## config.mk

```make
export PLATFORM = ihp-sg13g2
export DESIGN_NAME = ahb_slave_ctrl
export DESIGN_NICKNAME = d
export VERILOG_FILES = /design/src/rtl/ahb_slave_ctrl.sv
export SDC_FILE = /design/constraint.sdc
export NUM_CORES = 1
export LEC_CHECK = 0
export ABC_AREA = 1
export ABC_CLOCK_PERIOD_IN_PS = 1400
export BUFFER_PORTS_ARGS = -buffer_cell sg13g2_buf_2
export CAP_MARGIN = 20
export CORE_MARGIN = 18
export CORE_UTILIZATION = 50
export DETAILED_ROUTE_END_ITERATION = 8
export PLACE_DENSITY = 0.77
export SLEW_MARGIN = 15
export SYNTH_ARGS = -nofsm -noshare
export SYNTH_HDL_FRONTEND = slang
export SYNTH_SLANG_ARGS = --single-unit
export TNS_END_PERCENT = 20
```

## constraint.sdc

```tcl
create_clock -name hclk -period 1.4 [get_ports hclk]
set_clock_uncertainty 0.2 [all_clocks]
set_input_delay 0.42 -clock hclk [delete_from_list [all_inputs] [get_ports hclk]]
set_output_delay 0.42 -clock hclk [all_outputs]
set_load 0.01 [all_outputs]
```

## src/rtl/ahb_slave_ctrl.sv

```systemverilog
`default_nettype none
// ============================================================================
// Module  : ahb_slave_ctrl
// Brief   : AHB-Lite slave control stage: address check, wait states,
//           two-cycle ERROR response, read/write strobes, sticky error code.
// Revision: 1.0 - initial release
// ============================================================================
module ahb_slave_ctrl #(
  parameter int ADDR_W      = 8,
  parameter int WAIT_STATES = 1
) (
  input  logic              hclk,
  input  logic              hreset_n,
  input  logic              hsel_x,
  input  logic [ADDR_W-1:0] haddr,
  input  logic [1:0]        htrans,
  input  logic              hwrite,
  input  logic [2:0]        hsize,
  input  logic              hready,
  input  logic [7:0]        hwdata,
  output logic              hreadyout,
  output logic              hresp,
  output logic [1:0]        read_select,
  output logic              rd_strobe,
  output logic              wr_en,
  output logic [1:0]        wr_addr,
  output logic [7:0]        wr_data,
  output logic [1:0]        err_status
);

  localparam logic [2:0] c_IDLE = 3'd0;
  localparam logic [2:0] c_WAIT = 3'd1;
  localparam logic [2:0] c_DATA = 3'd2;
  localparam logic [2:0] c_ERR1 = 3'd3;
  localparam logic [2:0] c_ERR2 = 3'd4;

  localparam logic [1:0] c_NONSEQ    = 2'b10;
  localparam logic [1:0] c_SEQ       = 2'b11;
  localparam logic [3:0] c_WAIT_INIT = 4'(WAIT_STATES - 1);

  logic [2:0] r_state;
  logic [2:0] w_next_state;
  logic [3:0] r_cnt;
  logic [3:0] w_next_cnt;

  logic       w_can_accept;
  logic       w_accept;
  logic [1:0] w_code;
  logic       w_legal;
  logic       w_data_end;

  logic [1:0] r_addr_q;
  logic       r_write_q;
  logic [2:0] r_size_q;
  logic [1:0] r_read_select;
  logic       r_rd_strobe;
  logic       r_wr_en;
  logic [1:0] r_wr_addr;
  logic [7:0] r_wr_data;
  logic [1:0] r_err_status;

  // A new address phase can only be taken while this slave reports ready.
  assign w_can_accept = (r_state == c_IDLE) || (r_state == c_DATA) || (r_state == c_ERR2);
  assign w_accept     = w_can_accept && hsel_x && hready &&
                        ((htrans == c_NONSEQ) || (htrans == c_SEQ));
  assign w_legal      = (w_code == 2'd0);
  assign w_data_end   = (r_state == c_DATA);

  always_comb begin
    w_code = 2'd0;
    if (haddr[ADDR_W-1:2] != '0) begin
      w_code = 2'd1;
    end else if (hsize != 3'd0) begin
      w_code = 2'd2;
    end else if (hwrite && ((haddr[1:0] == 2'd0) || (haddr[1:0] == 2'd3))) begin
      w_code = 2'd3;
    end
  end

  always_ff @(posedge hclk or negedge hreset_n) begin
    if (!hreset_n) begin
      r_state <= c_IDLE;
      r_cnt   <= 4'd0;
    end else begin
      r_state <= w_next_state;
      r_cnt   <= w_next_cnt;
    end
  end

  always_comb begin
    w_next_state = r_state;
    w_next_cnt   = r_cnt;
    case (r_state)
      c_IDLE, c_DATA, c_ERR2: begin
        if (w_accept && w_legal) begin
          w_next_state = c_WAIT;
          w_next_cnt   = c_WAIT_INIT;
        end else if (w_accept) begin
          w_next_state = c_ERR1;
        end else begin
          w_next_state = c_IDLE;
        end
      end
      c_WAIT: begin
        if (r_cnt == 4'd0) begin
          w_next_state = c_DATA;
        end else begin
          w_next_cnt = r_cnt - 4'd1;
        end
      end
      c_ERR1:  w_next_state = c_ERR2;
      default: w_next_state = c_IDLE;
    endcase
  end

  always_comb begin
    hreadyout = 1'b1;
    hresp     = 1'b0;
    case (r_state)
      c_WAIT: hreadyout = 1'b0;
      c_ERR1: begin
        hreadyout = 1'b0;
        hresp     = 1'b1;
      end
      c_ERR2:  hresp = 1'b1;
      default: ;
    endcase
  end

  always_ff @(posedge hclk or negedge hreset_n) begin
    if (!hreset_n) begin
      r_addr_q      <= 2'd0;
      r_write_q     <= 1'b0;
      r_size_q      <= 3'd0;
      r_read_select <= 2'd0;
      r_rd_strobe   <= 1'b0;
      r_wr_en       <= 1'b0;
      r_wr_addr     <= 2'd0;
      r_wr_data     <= 8'd0;
      r_err_status  <= 2'd0;
    end else begin
      if (w_accept) begin
        r_addr_q  <= haddr[1:0];
        r_write_q <= hwrite;
        r_size_q  <= hsize;
      end
      r_rd_strobe <= w_accept && w_legal && !hwrite;
      if (w_accept && w_legal && !hwrite) begin
        r_read_select <= haddr[1:0];
      end
      // Write data is only valid on the bus during the final data-phase cycle.
      r_wr_en <= w_data_end && r_write_q;
      if (w_data_end && r_write_q) begin
        r_wr_addr <= r_addr_q;
        r_wr_data <= hwdata;
      end
      if (w_accept && !w_legal) begin
        r_err_status <= w_code;
      end else if (w_data_end && !r_write_q && (r_addr_q == 2'd0) && (r_size_q == 3'd0)) begin
        r_err_status <= 2'd0;
      end
    end
  end

  assign read_select = r_read_select;
  assign rd_strobe   = r_rd_strobe;
  assign wr_en       = r_wr_en;
  assign wr_addr     = r_wr_addr;
  assign wr_data     = r_wr_data;
  assign err_status  = r_err_status;

endmodule
`default_nettype wire

```

* After elaboration in Yosys (flattened, before gate mapping)
Index checks and enable logic that the tools add are counted.
Operators by class: shifts and indexed selects 0, magnitude comparators 0, equality and inequality tests 10, divide/modulo/power cells 0, bitwise logic cells 0, reduce and logical (&&, ||, !) cells 32, add/subtract/negate cells 1, multiply operators 0, muxes and demuxes 14
Operators by type and width (count):
- $mux W2 | 7
- $logic_and A1 B1 Y1 | 11
- $pmux W3 S3 | 1
- $mux W4 | 2
- $pmux W4 S2 | 1
- $eq A2 B2 Y1 const B | 3
- $eq A3 B2 Y1 const B | 2
- $logic_not A2 Y1 | 3
- $logic_not A3 Y1 | 2
- $ne A2 B2 Y1 const B | 3
- $reduce_bool A6 Y1 | 1
- $logic_not A4 Y1 | 1
- $logic_or A1 B1 Y1 | 4
- $reduce_bool A2 Y1 | 2
- $reduce_or A2 Y1 | 2
- $sub A4 B1 Y4 const B | 1
- $eq A3 B1 Y1 const B | 1
- $eq A3 B3 Y1 const B | 1
- $logic_not A1 Y1 | 3
- $mux W3 | 1
- $reduce_and A3 Y1 | 1
- $reduce_bool A3 Y1 | 1
- $reduce_or A3 Y1 | 1
- $mux W1 | 2
Storage, ports and cells: input port bits 26, memory bits (read-only) 0, bits in registers 29, output and inout bits 18, RAM bits 0, bits in latches 0, memories 0

* Logic depth before layout (Yosys ltp)
Gate-level depths: netlist of the first run.
depth in word-level cells 10, depth in mapped cells 8

* Worst setup path before layout of the first run
No wires, ideal clock.
path type input-to-reg, from input hsel_x, to register r_read_select[0] (netlist: read_select[0]), arrival time 0.942 ns, setup slack 0.131 ns, required time 1.073 ns, setup time 0.127 ns, stages 8, cell sequence nand2_2 > nor2b_2 > nand2_2 > nor2_2 > nand2_2 > nor2_2 > nand2_1 > o21ai_1
Between the ends: word-level cells in the longest chain between the ends 5
RTL lines:
- start: declaration | RTL line 14 | input logic hsel_x,
- $logic_and A1 B1 Y1 (3 in series) | RTL line 64 | assign w_accept = w_can_accept && hsel_x && hready &&
- $logic_and A1 B1 Y1 (2 in series) | RTL line 148 | if (w_accept && w_legal && !hwrite) begin
- end signal: assignment | RTL line 149 | r_read_select <= haddr[1:0];
- end: declaration | RTL line 55 | logic [1:0] r_read_select;
Every way passes these cells. A chain may end at the register's enable or synchronous reset.

* Worst setup path after layout of the first run
from register r_state[2], to output hresp
Between the ends: word-level cells in the longest chain between the ends 3, elaborated cells on any way between the ends 4, classes of those cells 2 x eq/ne; 1 x mux; 1 x reduce/logical
RTL lines:
- start: declaration | RTL line 41 | logic [2:0] r_state;
- start signal: assignment | RTL line 82 | r_state <= c_IDLE;
- start signal: assignment | RTL line 85 | r_state <= w_next_state;
- $eq A3 B3 Y1 / $eq A3 B2 Y1 (equally long branches) | RTL line 119 | case (r_state)
- $reduce_or A2 Y1 (no source line) *
- $mux W1 * | RTL line 119
- end: declaration | RTL line 22 | output logic hresp,
Mark *: on every way between the ends. The rest lies on a longest branch, timed or not.

==> impl_metrics.ini, run 1 <==
[status]
status = complete, no violations

[cells_and_area]
fin_util_pct = 66.0
nNetsFinal = 210
n_antenna_cell = 0
layout.cells.non_filler = 185
final_common_cell = buf_2
final_layout_size_suffix_gt1_share_pct = 37.3
syn_to_final_growth_pct = 24.6
final_cell_mix = 55 x buf_2, 28 x dfrbpq_1, 18 x inv_1

[route]
initialDrtViolationCount = 35
viasPerCell = 5.42
wirelength_mm = 4.22
dr.pass1.iters = 4
vias = 1002
drc = 0
antenna_left = 0
routedWlPerCell_um = 22.8

[synth]
postSynthCellCount = 122
yosys_warnings = 1
synth_top_area_share_pct = 62.1
synth_seq_cells = 29
synthDistinctLibCells = 19
synth_nets = 148
synth.area.top_cells = dfrbpq_1 62%, mux2_1 7.1%, o21ai_1 5.2%
synth_top_area_cell = dfrbpq_1
yosysSeqAreaShare_pct = 62.1
synth_area_mm2 = 0.00229
synth.avg_cell_area_um2 = 18.8

[worst_hold_path]
worstHoldPathCells = 2
min_path_type = reg -> reg
hold_end = r_cnt[3]$_DFFE_PN0P_
min_from = r_cnt[3]$_DFFE_PN0P_

[job]
max_cap_viol_count = 0

[cts]
clock_sinks = 29
insertion_delay_ps = 230
cts_tree = built
htreeDepth = 3
hold_buffers = 0
root_buffer = buf_2
path_clk_slew_ps = 50
cts_inserted_buffers = 9
cts_buffer_depth = 2

[floorplanning]
well_tap_count = 0
die_h_um = 104
ios = 44
num_rows = 17
dieArea_mm2 = 0.0107
core_mm2 = 0.00432
chipWidth_um = 104
start_util_pct = 53.0

[setup_path]
r2r-start = r_state[2]$_DFFE_PN0P_
cpPeakStageDelay_ps = 200
cp-end-kind = primary output
cp_max_fo = 3
crit_path_cell_trace = nand2b_2, nor2_2, a21o_1, buf_2
worstPathRequired_ps = 780
reg2reg_depth = 5
cp_num_buf_inv = 1
crit_type = reg -> out
critPathLaunchType = register
timing.rr.end = wr_data[5]$_DFFE_PN0P_
cp_slowest_cell = dfrbpq_2
crit_arrival_ps = 760
regToRegSetupSlack_ps = 100
critPathTopFamily = flip-flops

[grt]
track_usage_pct = 5.88
antenna_found_initial = 0
grt_pass1_wl_mm = 6.76
grt_pass1_vias = 1068
overflow = 0
grt_max_degree = 9

[sta]
min_period_ps = 1380
drv_fanout = 0
rsz0062_at_grt = yes
slew_headroom_pct = 85.8
final_hold_viol_count = 0
setup_tns_ps = 0
tightest_slew_ps = 357
drv_slew = 0
fmax_mhz = 726
finalSetupViolCount = 0
finalWorstSetupSlack_ps = 22.1
final.period_utilization_pct = 98.4

[placement]
portBuffers = 42
place_ws_ps = -25.6
hpwl_mm = 3.40
place_congestion = 0.565
dpl.cell_count = 171

[pwr]
finalPower_uw = 2590
p_per_area_mw_per_mm2 = 910
leakagePower_uw = 0.110
peakVddDrop_v = 0.00355
## repair_timing
item | CTS | global route
setup buffers | 1 | 1
pin swaps | 0 | 0
setup endpoints to repair | 1 | 2
resized for setup | 2 | 1
## kinds of logic after synthesis
logic type / Yosys count / synth area share, %
AND/OR/NAND/NOR: 45 / 16.9
XOR/XNOR: 2 / 1.27
flip-flops: 29 / 62.1
AO/OA/AOI/OAI: 20 / 8.09
multiplexers: 9 / 7.14
buffers and inverters: 17 / 4.52
## per-layer routing
metal / wire length [µm] / part of all wire, % / track usage [%]
Metal4: 48 / 1.1 / 0
Metal5: 0 / 0 / 0
Metal2: 2160 / 51 / 14.3
Metal3: 2010 / 48 / 9.77
## cell type report
| class | instances | area [µm²] |
|---|---|---|
| clock buffer | 9 | 81.6 |
| clock inverter | 3 | 16.3 |
| fill | 214 | 1470 |
| inverter | 15 | 81.6 |
| multi-input combinational | 76 | 773 |
| sequential | 29 | 1420 |
| timing repair buffer | 53 | 475 |
## synth_stat cells (all sizes together)
cell type  instances
xor2               1
nor3               1
nand2             19
a21o               1
o21ai             13
dfrbpq            29
nor4               1
nor2b              1
nor2              14
mux2               9
a21oi              6
nand3              7
buf                2
inv               15
nand2b             2
xnor2              1
## tightest hold or removal path: cells and delay by family, from the launching register on
| family | cells | cell delay (ps) |
|---|---|---|
| flip-flops | 1 | 180 |
| AO/OA/AOI/OAI | 1 | 30 |
| buffers and inverters | 1 | 30 |
## stage by stage
| step | area, µm² | hold WS, ps |
|---|---|---|
| floorplan | 2290 | 47.2 |
| global placement | 2730 | 57.0 |
| detailed placement | 2730 | 60.8 |
| CTS | 2840 | 73.6 |
| global route | 2850 | 88.9 |
| finish | 2850 | 70.6 |
## state kept, by name, indices dropped and copies added, names as in the netlist
name,cells
err_status,2
r_addr_q,2
r_cnt,4
r_size_q,3
r_state,3
r_write_q,1
rd_strobe,1
read_select,2
wr_addr,2
wr_data,8
wr_en,1
## power breakdown
group	internal, µW	total (µW)	switching, µW
Sequential	1540	1650	110
Clock	132	318	186
Combinational	315	631	316
## worst max-delay path by stage
stage	startpoint	end	slack [ps]	cells past startpoint
6_report	r_state[2]$_DFFE_PN0P_	hresp	20	4
5_1_grt	r_state[2]$_DFFE_PN0P_	hresp	-60	4
4_1_cts	r_state[2]$_DFFE_PN0P_	hresp	3	4
3_5_place_dp	hsize[2]	read_select[0]$_DFFE_PN0P_	-30	8
3_3_place_gp	hsize[2]	r_cnt[1]$_DFFE_PN0P_	20	8
2_1_floorplan	hsel_x	read_select[0]$_DFFE_PN0P_	130	8
Note: power is estimated with default switching activity, not from simulation.
==> inputs of run 2 (changes only) <==
Settings changed: ABC_CLOCK_PERIOD_IN_PS 1400 to 1550, BUFFER_PORTS_ARGS -buffer_cell sg13g2_buf_2 to default, DONT_BUFFER_PORTS from default to 1, PLACE_DENSITY 0.77 to 0.65.
Clock period 1.4 ns to 1.55 ns, I/O delays scaled along.
==> run 2 against run 1 <==
- sequential share of layout area is 9.5 points higher
- cell area down 16%
- wire length fell by 11%
- critical path depth shrank 1
- final cell count fell by 27%
- total power shrank 16%
- critical endpoint unchanged
- combinational power shrank 43%
==> impl_metrics.ini, run 2 (synthesis results as in run 1) <==
[sta]
finalSetupViolCount = 0
tightest_slew_ps = 347
drv_fanout = 0
min_period_ps = 1440
final.period_utilization_pct = 92.9
setup_tns_ps = 0
drv_slew = 0
final_hold_viol_count = 0
rsz0062_at_grt = no
slew_headroom_pct = 86.2
fmax_mhz = 694

[cts]
root_buffer = buf_2
path_clk_slew_ps = 50
clock_sinks = 29
cts_buffer_depth = 2
insertion_delay_ps = 230
htreeDepth = 3
cts_tree = built
cts_inserted_buffers = 9

[cells_and_area]
n_antenna_cell = 0
largest_register_ffs = 8
final_cell_mix = 29 x dfrbpq_1, 18 x inv_1, 13 x nand2_1, 13 x o21ai_1, 11 x nor2_1
nNetsFinal = 160
syn_to_final_growth_pct = 4.60
layout.cells.non_filler = 135
final_common_cell = dfrbpq_1
final_layout_size_suffix_gt1_share_pct = 15.6

[placement]
place_congestion = 0.579
dpl.cell_count = 123
hpwl_mm = 2.88
portBuffers = 0

[route]
antenna_left = 0
viasPerCell = 6.21
wirelength_mm = 3.75
routedWlPerCell_um = 27.8
initialDrtViolationCount = 77
dr.pass1.iters = 4
wl_metal3_mm = 1.81
wl_metal2_mm = 1.87
vias = 838
drc = 0
wl_metal4_um = 66

[floorplanning]
die_h_um = 104
dieArea_mm2 = 0.0107
chipWidth_um = 104
well_tap_count = 0
ios = 44
start_util_pct = 53.0
num_rows = 17
core_mm2 = 0.00432

[setup_path]
critPathLaunchType = register
regToRegSetupSlack_ps = 270
crit_path_cell_trace = nand2b_2, nor2_1, a21o_1
worstPathRequired_ps = 880
cp_num_buf_inv = 0
cp_slowest_cell = dfrbpq_1
crit_type = reg -> out
cpPeakStageDelay_ps = 210
cp_max_fo = 4
crit_arrival_ps = 780
cp-end-kind = primary output
critPathTopFamily = simple AND/OR/NAND/NOR gates

[pwr]
power_frac_seq_pct = 70.2
peakVddDrop_v = 0.00714
p_per_area_mw_per_mm2 = 914
p_comb_share_pct = 16.5
clockPowerShare_pct = 13.3
leakagePower_uw = 0.133
netSwitchingFraction_pct = 23.1
power_switching_uw = 504
finalPower_uw = 2190
p_int_uw = 1680

[grt]
overflow = 0
track_usage_pct = 5.25
grt_pass1_wl_mm = 5.72
antenna_found_initial = 0
grt_pass1_vias = 852
grt_max_degree = 30

[job]
max_cap_viol_count = 0

[worst_hold_path]
min_path_type = reg -> reg

[status]
status = complete, no violations
## run 2: cell types whose count changed in the layout (fill, tap and decap cells not counted), sizes merged
cell and delta:
buf -50
## run 2: layout make-up
type                       count  area (µm²)
fill                         231        1930
sequential                    29        1420
multi-input combinational     76         769
clock buffer                   9        81.6
inverter                      15        81.6
timing repair buffer           3        23.6
clock inverter                 3        16.3
## run 2: repair_timing
| item | 4_1_cts | 5_1_grt |
|---|---|---|
| endpoints found under the setup margin | 0 | 1 |
| hold buffers | 0 | 0 |
| setup buffers | 0 | 0 |
| gates resized for setup | 0 | 1 |
## run 2: worst register-to-register path, stage delays in order (launching register included)
cell      delay, ps
dfrbpq_1        210
inv_1            50
nor3_1          190
nand2_2         190
buf_2           170
mux2_1          150
## run 2: power by group through the flow
stage                     clock network [µW]  registers [µW]  logic, µW
after floorplan                            0            1510        302
after global placement                     0            1550        344
after detailed placement                   0            1560        360
after CTS                                299            1540        366
after global routing                     344            1560        409
final                                    291            1540        361
## run 2: path summary, 6_finish.rpt
| check | start | to | depth (start not counted) |
|---|---|---|---|
| worst max-delay path | r_state[2]$_DFFE_PN0P_ | hresp | 3 |
| worst min-delay path | r_cnt[3]$_DFFE_PN0P_ | r_cnt[3]$_DFFE_PN0P_ | 2 |
| worst max register to register | r_state[1]$_DFFE_PN0P_ | wr_data[1]$_DFFE_PN0P_ | 5 |
| worst min register to register | r_cnt[3]$_DFFE_PN0P_ | r_cnt[3]$_DFFE_PN0P_ | 2 |
| max in group asynchronous | hreset_n | wr_data[0]$_DFFE_PN0P_ | 0 |
| min in group asynchronous | hreset_n | err_status[1]$_DFFE_PN0P_ | 0 |
## run 2: layer usage
layer   global-route usage (%)  vias to the layer above  part of all wire [%]
Metal1                       -                      445                     -
Metal2                    12.7                      381                    50
Metal5                       0                        -                     0
Metal3                    8.72                       12                    48
Metal4                   0.137                        0                   1.8
## run 2: through the flow
step	hold slack [ps]	worst slack, ps	area (µm²)	util [%]
2_1_floorplan	47.2	236	2290	-
3_3_place_gp	59.4	137	2290	53.0
3_5_place_dp	63.0	123	2290	53.0
4_1_cts	76.8	39.3	2390	55.3
5_1_grt	85.6	0.129	2390	55.4
6_report	75.1	109	2390	55.4
==> inputs of run 3 (changes only) <==
Settings changed: PLACE_DENSITY 0.65 to 0.7.
==> run 3 against run 2 <==
- die area is the same
- non-clock buffer count grew 1
- sequential power is essentially flat
- combinational power grew 1%
- cell area grew 0.46%
- final cell count grew 0.74%
- largest cell class unchanged
==> impl_metrics.ini, run 3 (synthesis results as in run 1) <==
[sta]
fmax_mhz = 699
final_hold_viol_count = 0
tightest_slew_ps = 338
final.period_utilization_pct = 92.3
drv_slew = 0
rsz0062_at_grt = no
finalSetupViolCount = 0
drv_fanout = 0
min_period_ps = 1430
finalWorstSetupSlack_ps = 120
slew_headroom_pct = 86.5
setup_tns_ps = 0

[grt]
overflow = 0
grt_max_degree = 30
grt_pass1_wl_mm = 5.77
grt_pass1_vias = 904
track_usage_pct = 5.19
antenna_found_initial = 0

[cts]
htreeDepth = 3
cts_tree = built
clock_sinks = 29
cts_buffer_depth = 2
root_buffer = buf_2
insertion_delay_ps = 230
cts_inserted_buffers = 9
path_clk_slew_ps = 50

[worst_hold_path]
min_path_type = reg -> reg

[cells_and_area]
final_layout_size_suffix_gt1_share_pct = 16.2
layout.cells.non_filler = 136
syn_to_final_growth_pct = 5.08
n_antenna_cell = 0
nNetsFinal = 161
final_common_cell = dfrbpq_1
fin_area_mm2 = 0.00240
final_cell_mix = 29 x dfrbpq_1, 18 x inv_1, 13 x nand2_1, 13 x o21ai_1
largest_register_ffs = 8

[floorplanning]
well_tap_count = 0
die_h_um = 104
dieArea_mm2 = 0.0107
ios = 44
core_mm2 = 0.00432
chipWidth_um = 104
num_rows = 17
start_util_pct = 53.0

[setup_path]
crit_type = reg -> out
cp-end-kind = primary output
crit_end = hresp
timing.rr.end = r_cnt[2]$_DFFE_PN0P_
crit_arrival_ps = 770
crit_start = r_state[2]$_DFFE_PN0P_
critPathLaunchType = register
worstPathRequired_ps = 880
crit_path_cell_trace = nand2b_2, nor2_2, a21o_1
reg2reg_depth = 6
cp_slowest_cell = dfrbpq_1
cp_num_buf_inv = 0
r2r-start = r_state[2]$_DFFE_PN0P_
cp_max_fo = 4
cp_num_cells = 3
critPathTopFamily = simple AND/OR/NAND/NOR gates
cpPeakStageDelay_ps = 200
regToRegSetupSlack_ps = 310

[route]
dr.pass1.iters = 4
initialDrtViolationCount = 49
wirelength_mm = 3.64
viasPerCell = 5.98
routedWlPerCell_um = 26.8
vias = 813
drc = 0
antenna_left = 0

[placement]
place_ws_ps = 109
place_area_mm2 = 0.00230
hpwl_mm = 2.78
place_congestion = 0.576
dpl.cell_count = 124
portBuffers = 0

[pwr]
peakVddDrop_v = 0.00736
p_per_area_mw_per_mm2 = 910
leakagePower_uw = 0.130
finalPower_uw = 2190

[status]
status = complete, no violations

[job]
max_cap_viol_count = 0
## run 3: changes by cell type in the layout (fill, tap and decap cells not counted), sizes merged
cell	previous run	this run
buf	12	13
## run 3: timing repair
item                                    4_1_cts  5_1_grt
setup buffers                                 0        0
hold endpoints to repair                      0        0
gates resized for setup                       0        2
endpoints found under the setup margin        0        1
hold buffers                                  0        0
## run 3: report_power, final
group	switching, µW	total [µW]	internal, µW
clock network	169	288	119
registers	147	1530	1390
logic	187	365	178
## run 3: per-stage QoR
stage          util (%)  hold WS (ps)
6_report           55.7          72.9
5_1_grt            55.7          83.6
4_1_cts            55.5          77.3
3_5_place_dp       53.2          62.5
3_3_place_gp       53.2          60.5
2_1_floorplan         -          47.2
## run 3: metal layers
| metal | wire length (µm) | track usage (%) |
|---|---|---|
| Metal3 | 1880 | 9.16 |
| Metal2 | 1730 | 11.9 |
| Metal5 | 0 | 0 |
| Metal4 | 36 | 0 |
## run 3: how the worst min path moves through the flow
stage | start | end | slack [ps] | cells after the start
floorplan | r_cnt[3]$_DFFE_PN0P_ | r_cnt[3]$_DFFE_PN0P_ | 50 | 2
global placement | r_cnt[3]$_DFFE_PN0P_ | r_cnt[3]$_DFFE_PN0P_ | 60 | 2
detailed placement | r_cnt[3]$_DFFE_PN0P_ | r_cnt[3]$_DFFE_PN0P_ | 60 | 2
CTS | r_cnt[3]$_DFFE_PN0P_ | r_cnt[3]$_DFFE_PN0P_ | 80 | 2
global route | hwrite | rd_strobe$_DFF_PN0_ | 80 | 1
finish | r_cnt[3]$_DFFE_PN0P_ | r_cnt[3]$_DFFE_PN0P_ | 70 | 2
## run 3: layout make-up
type	instances	area [µm²]
multi-input cells	76	773
clock inverters	3	16.3
clock buffers	9	81.6
fillers	238	1910
repair buffers	4	30.8
flip-flops and latches	29	1420
inverters	15	81.6
## run 3: worst reg2reg max path, stage by stage, from the launching register on
cell	delay [ps]
dfrbpq_1	200
nand2b_2	160
nor2_1	130
o21ai_1	210
inv_1	90
o21ai_1	60
o21ai_1	50
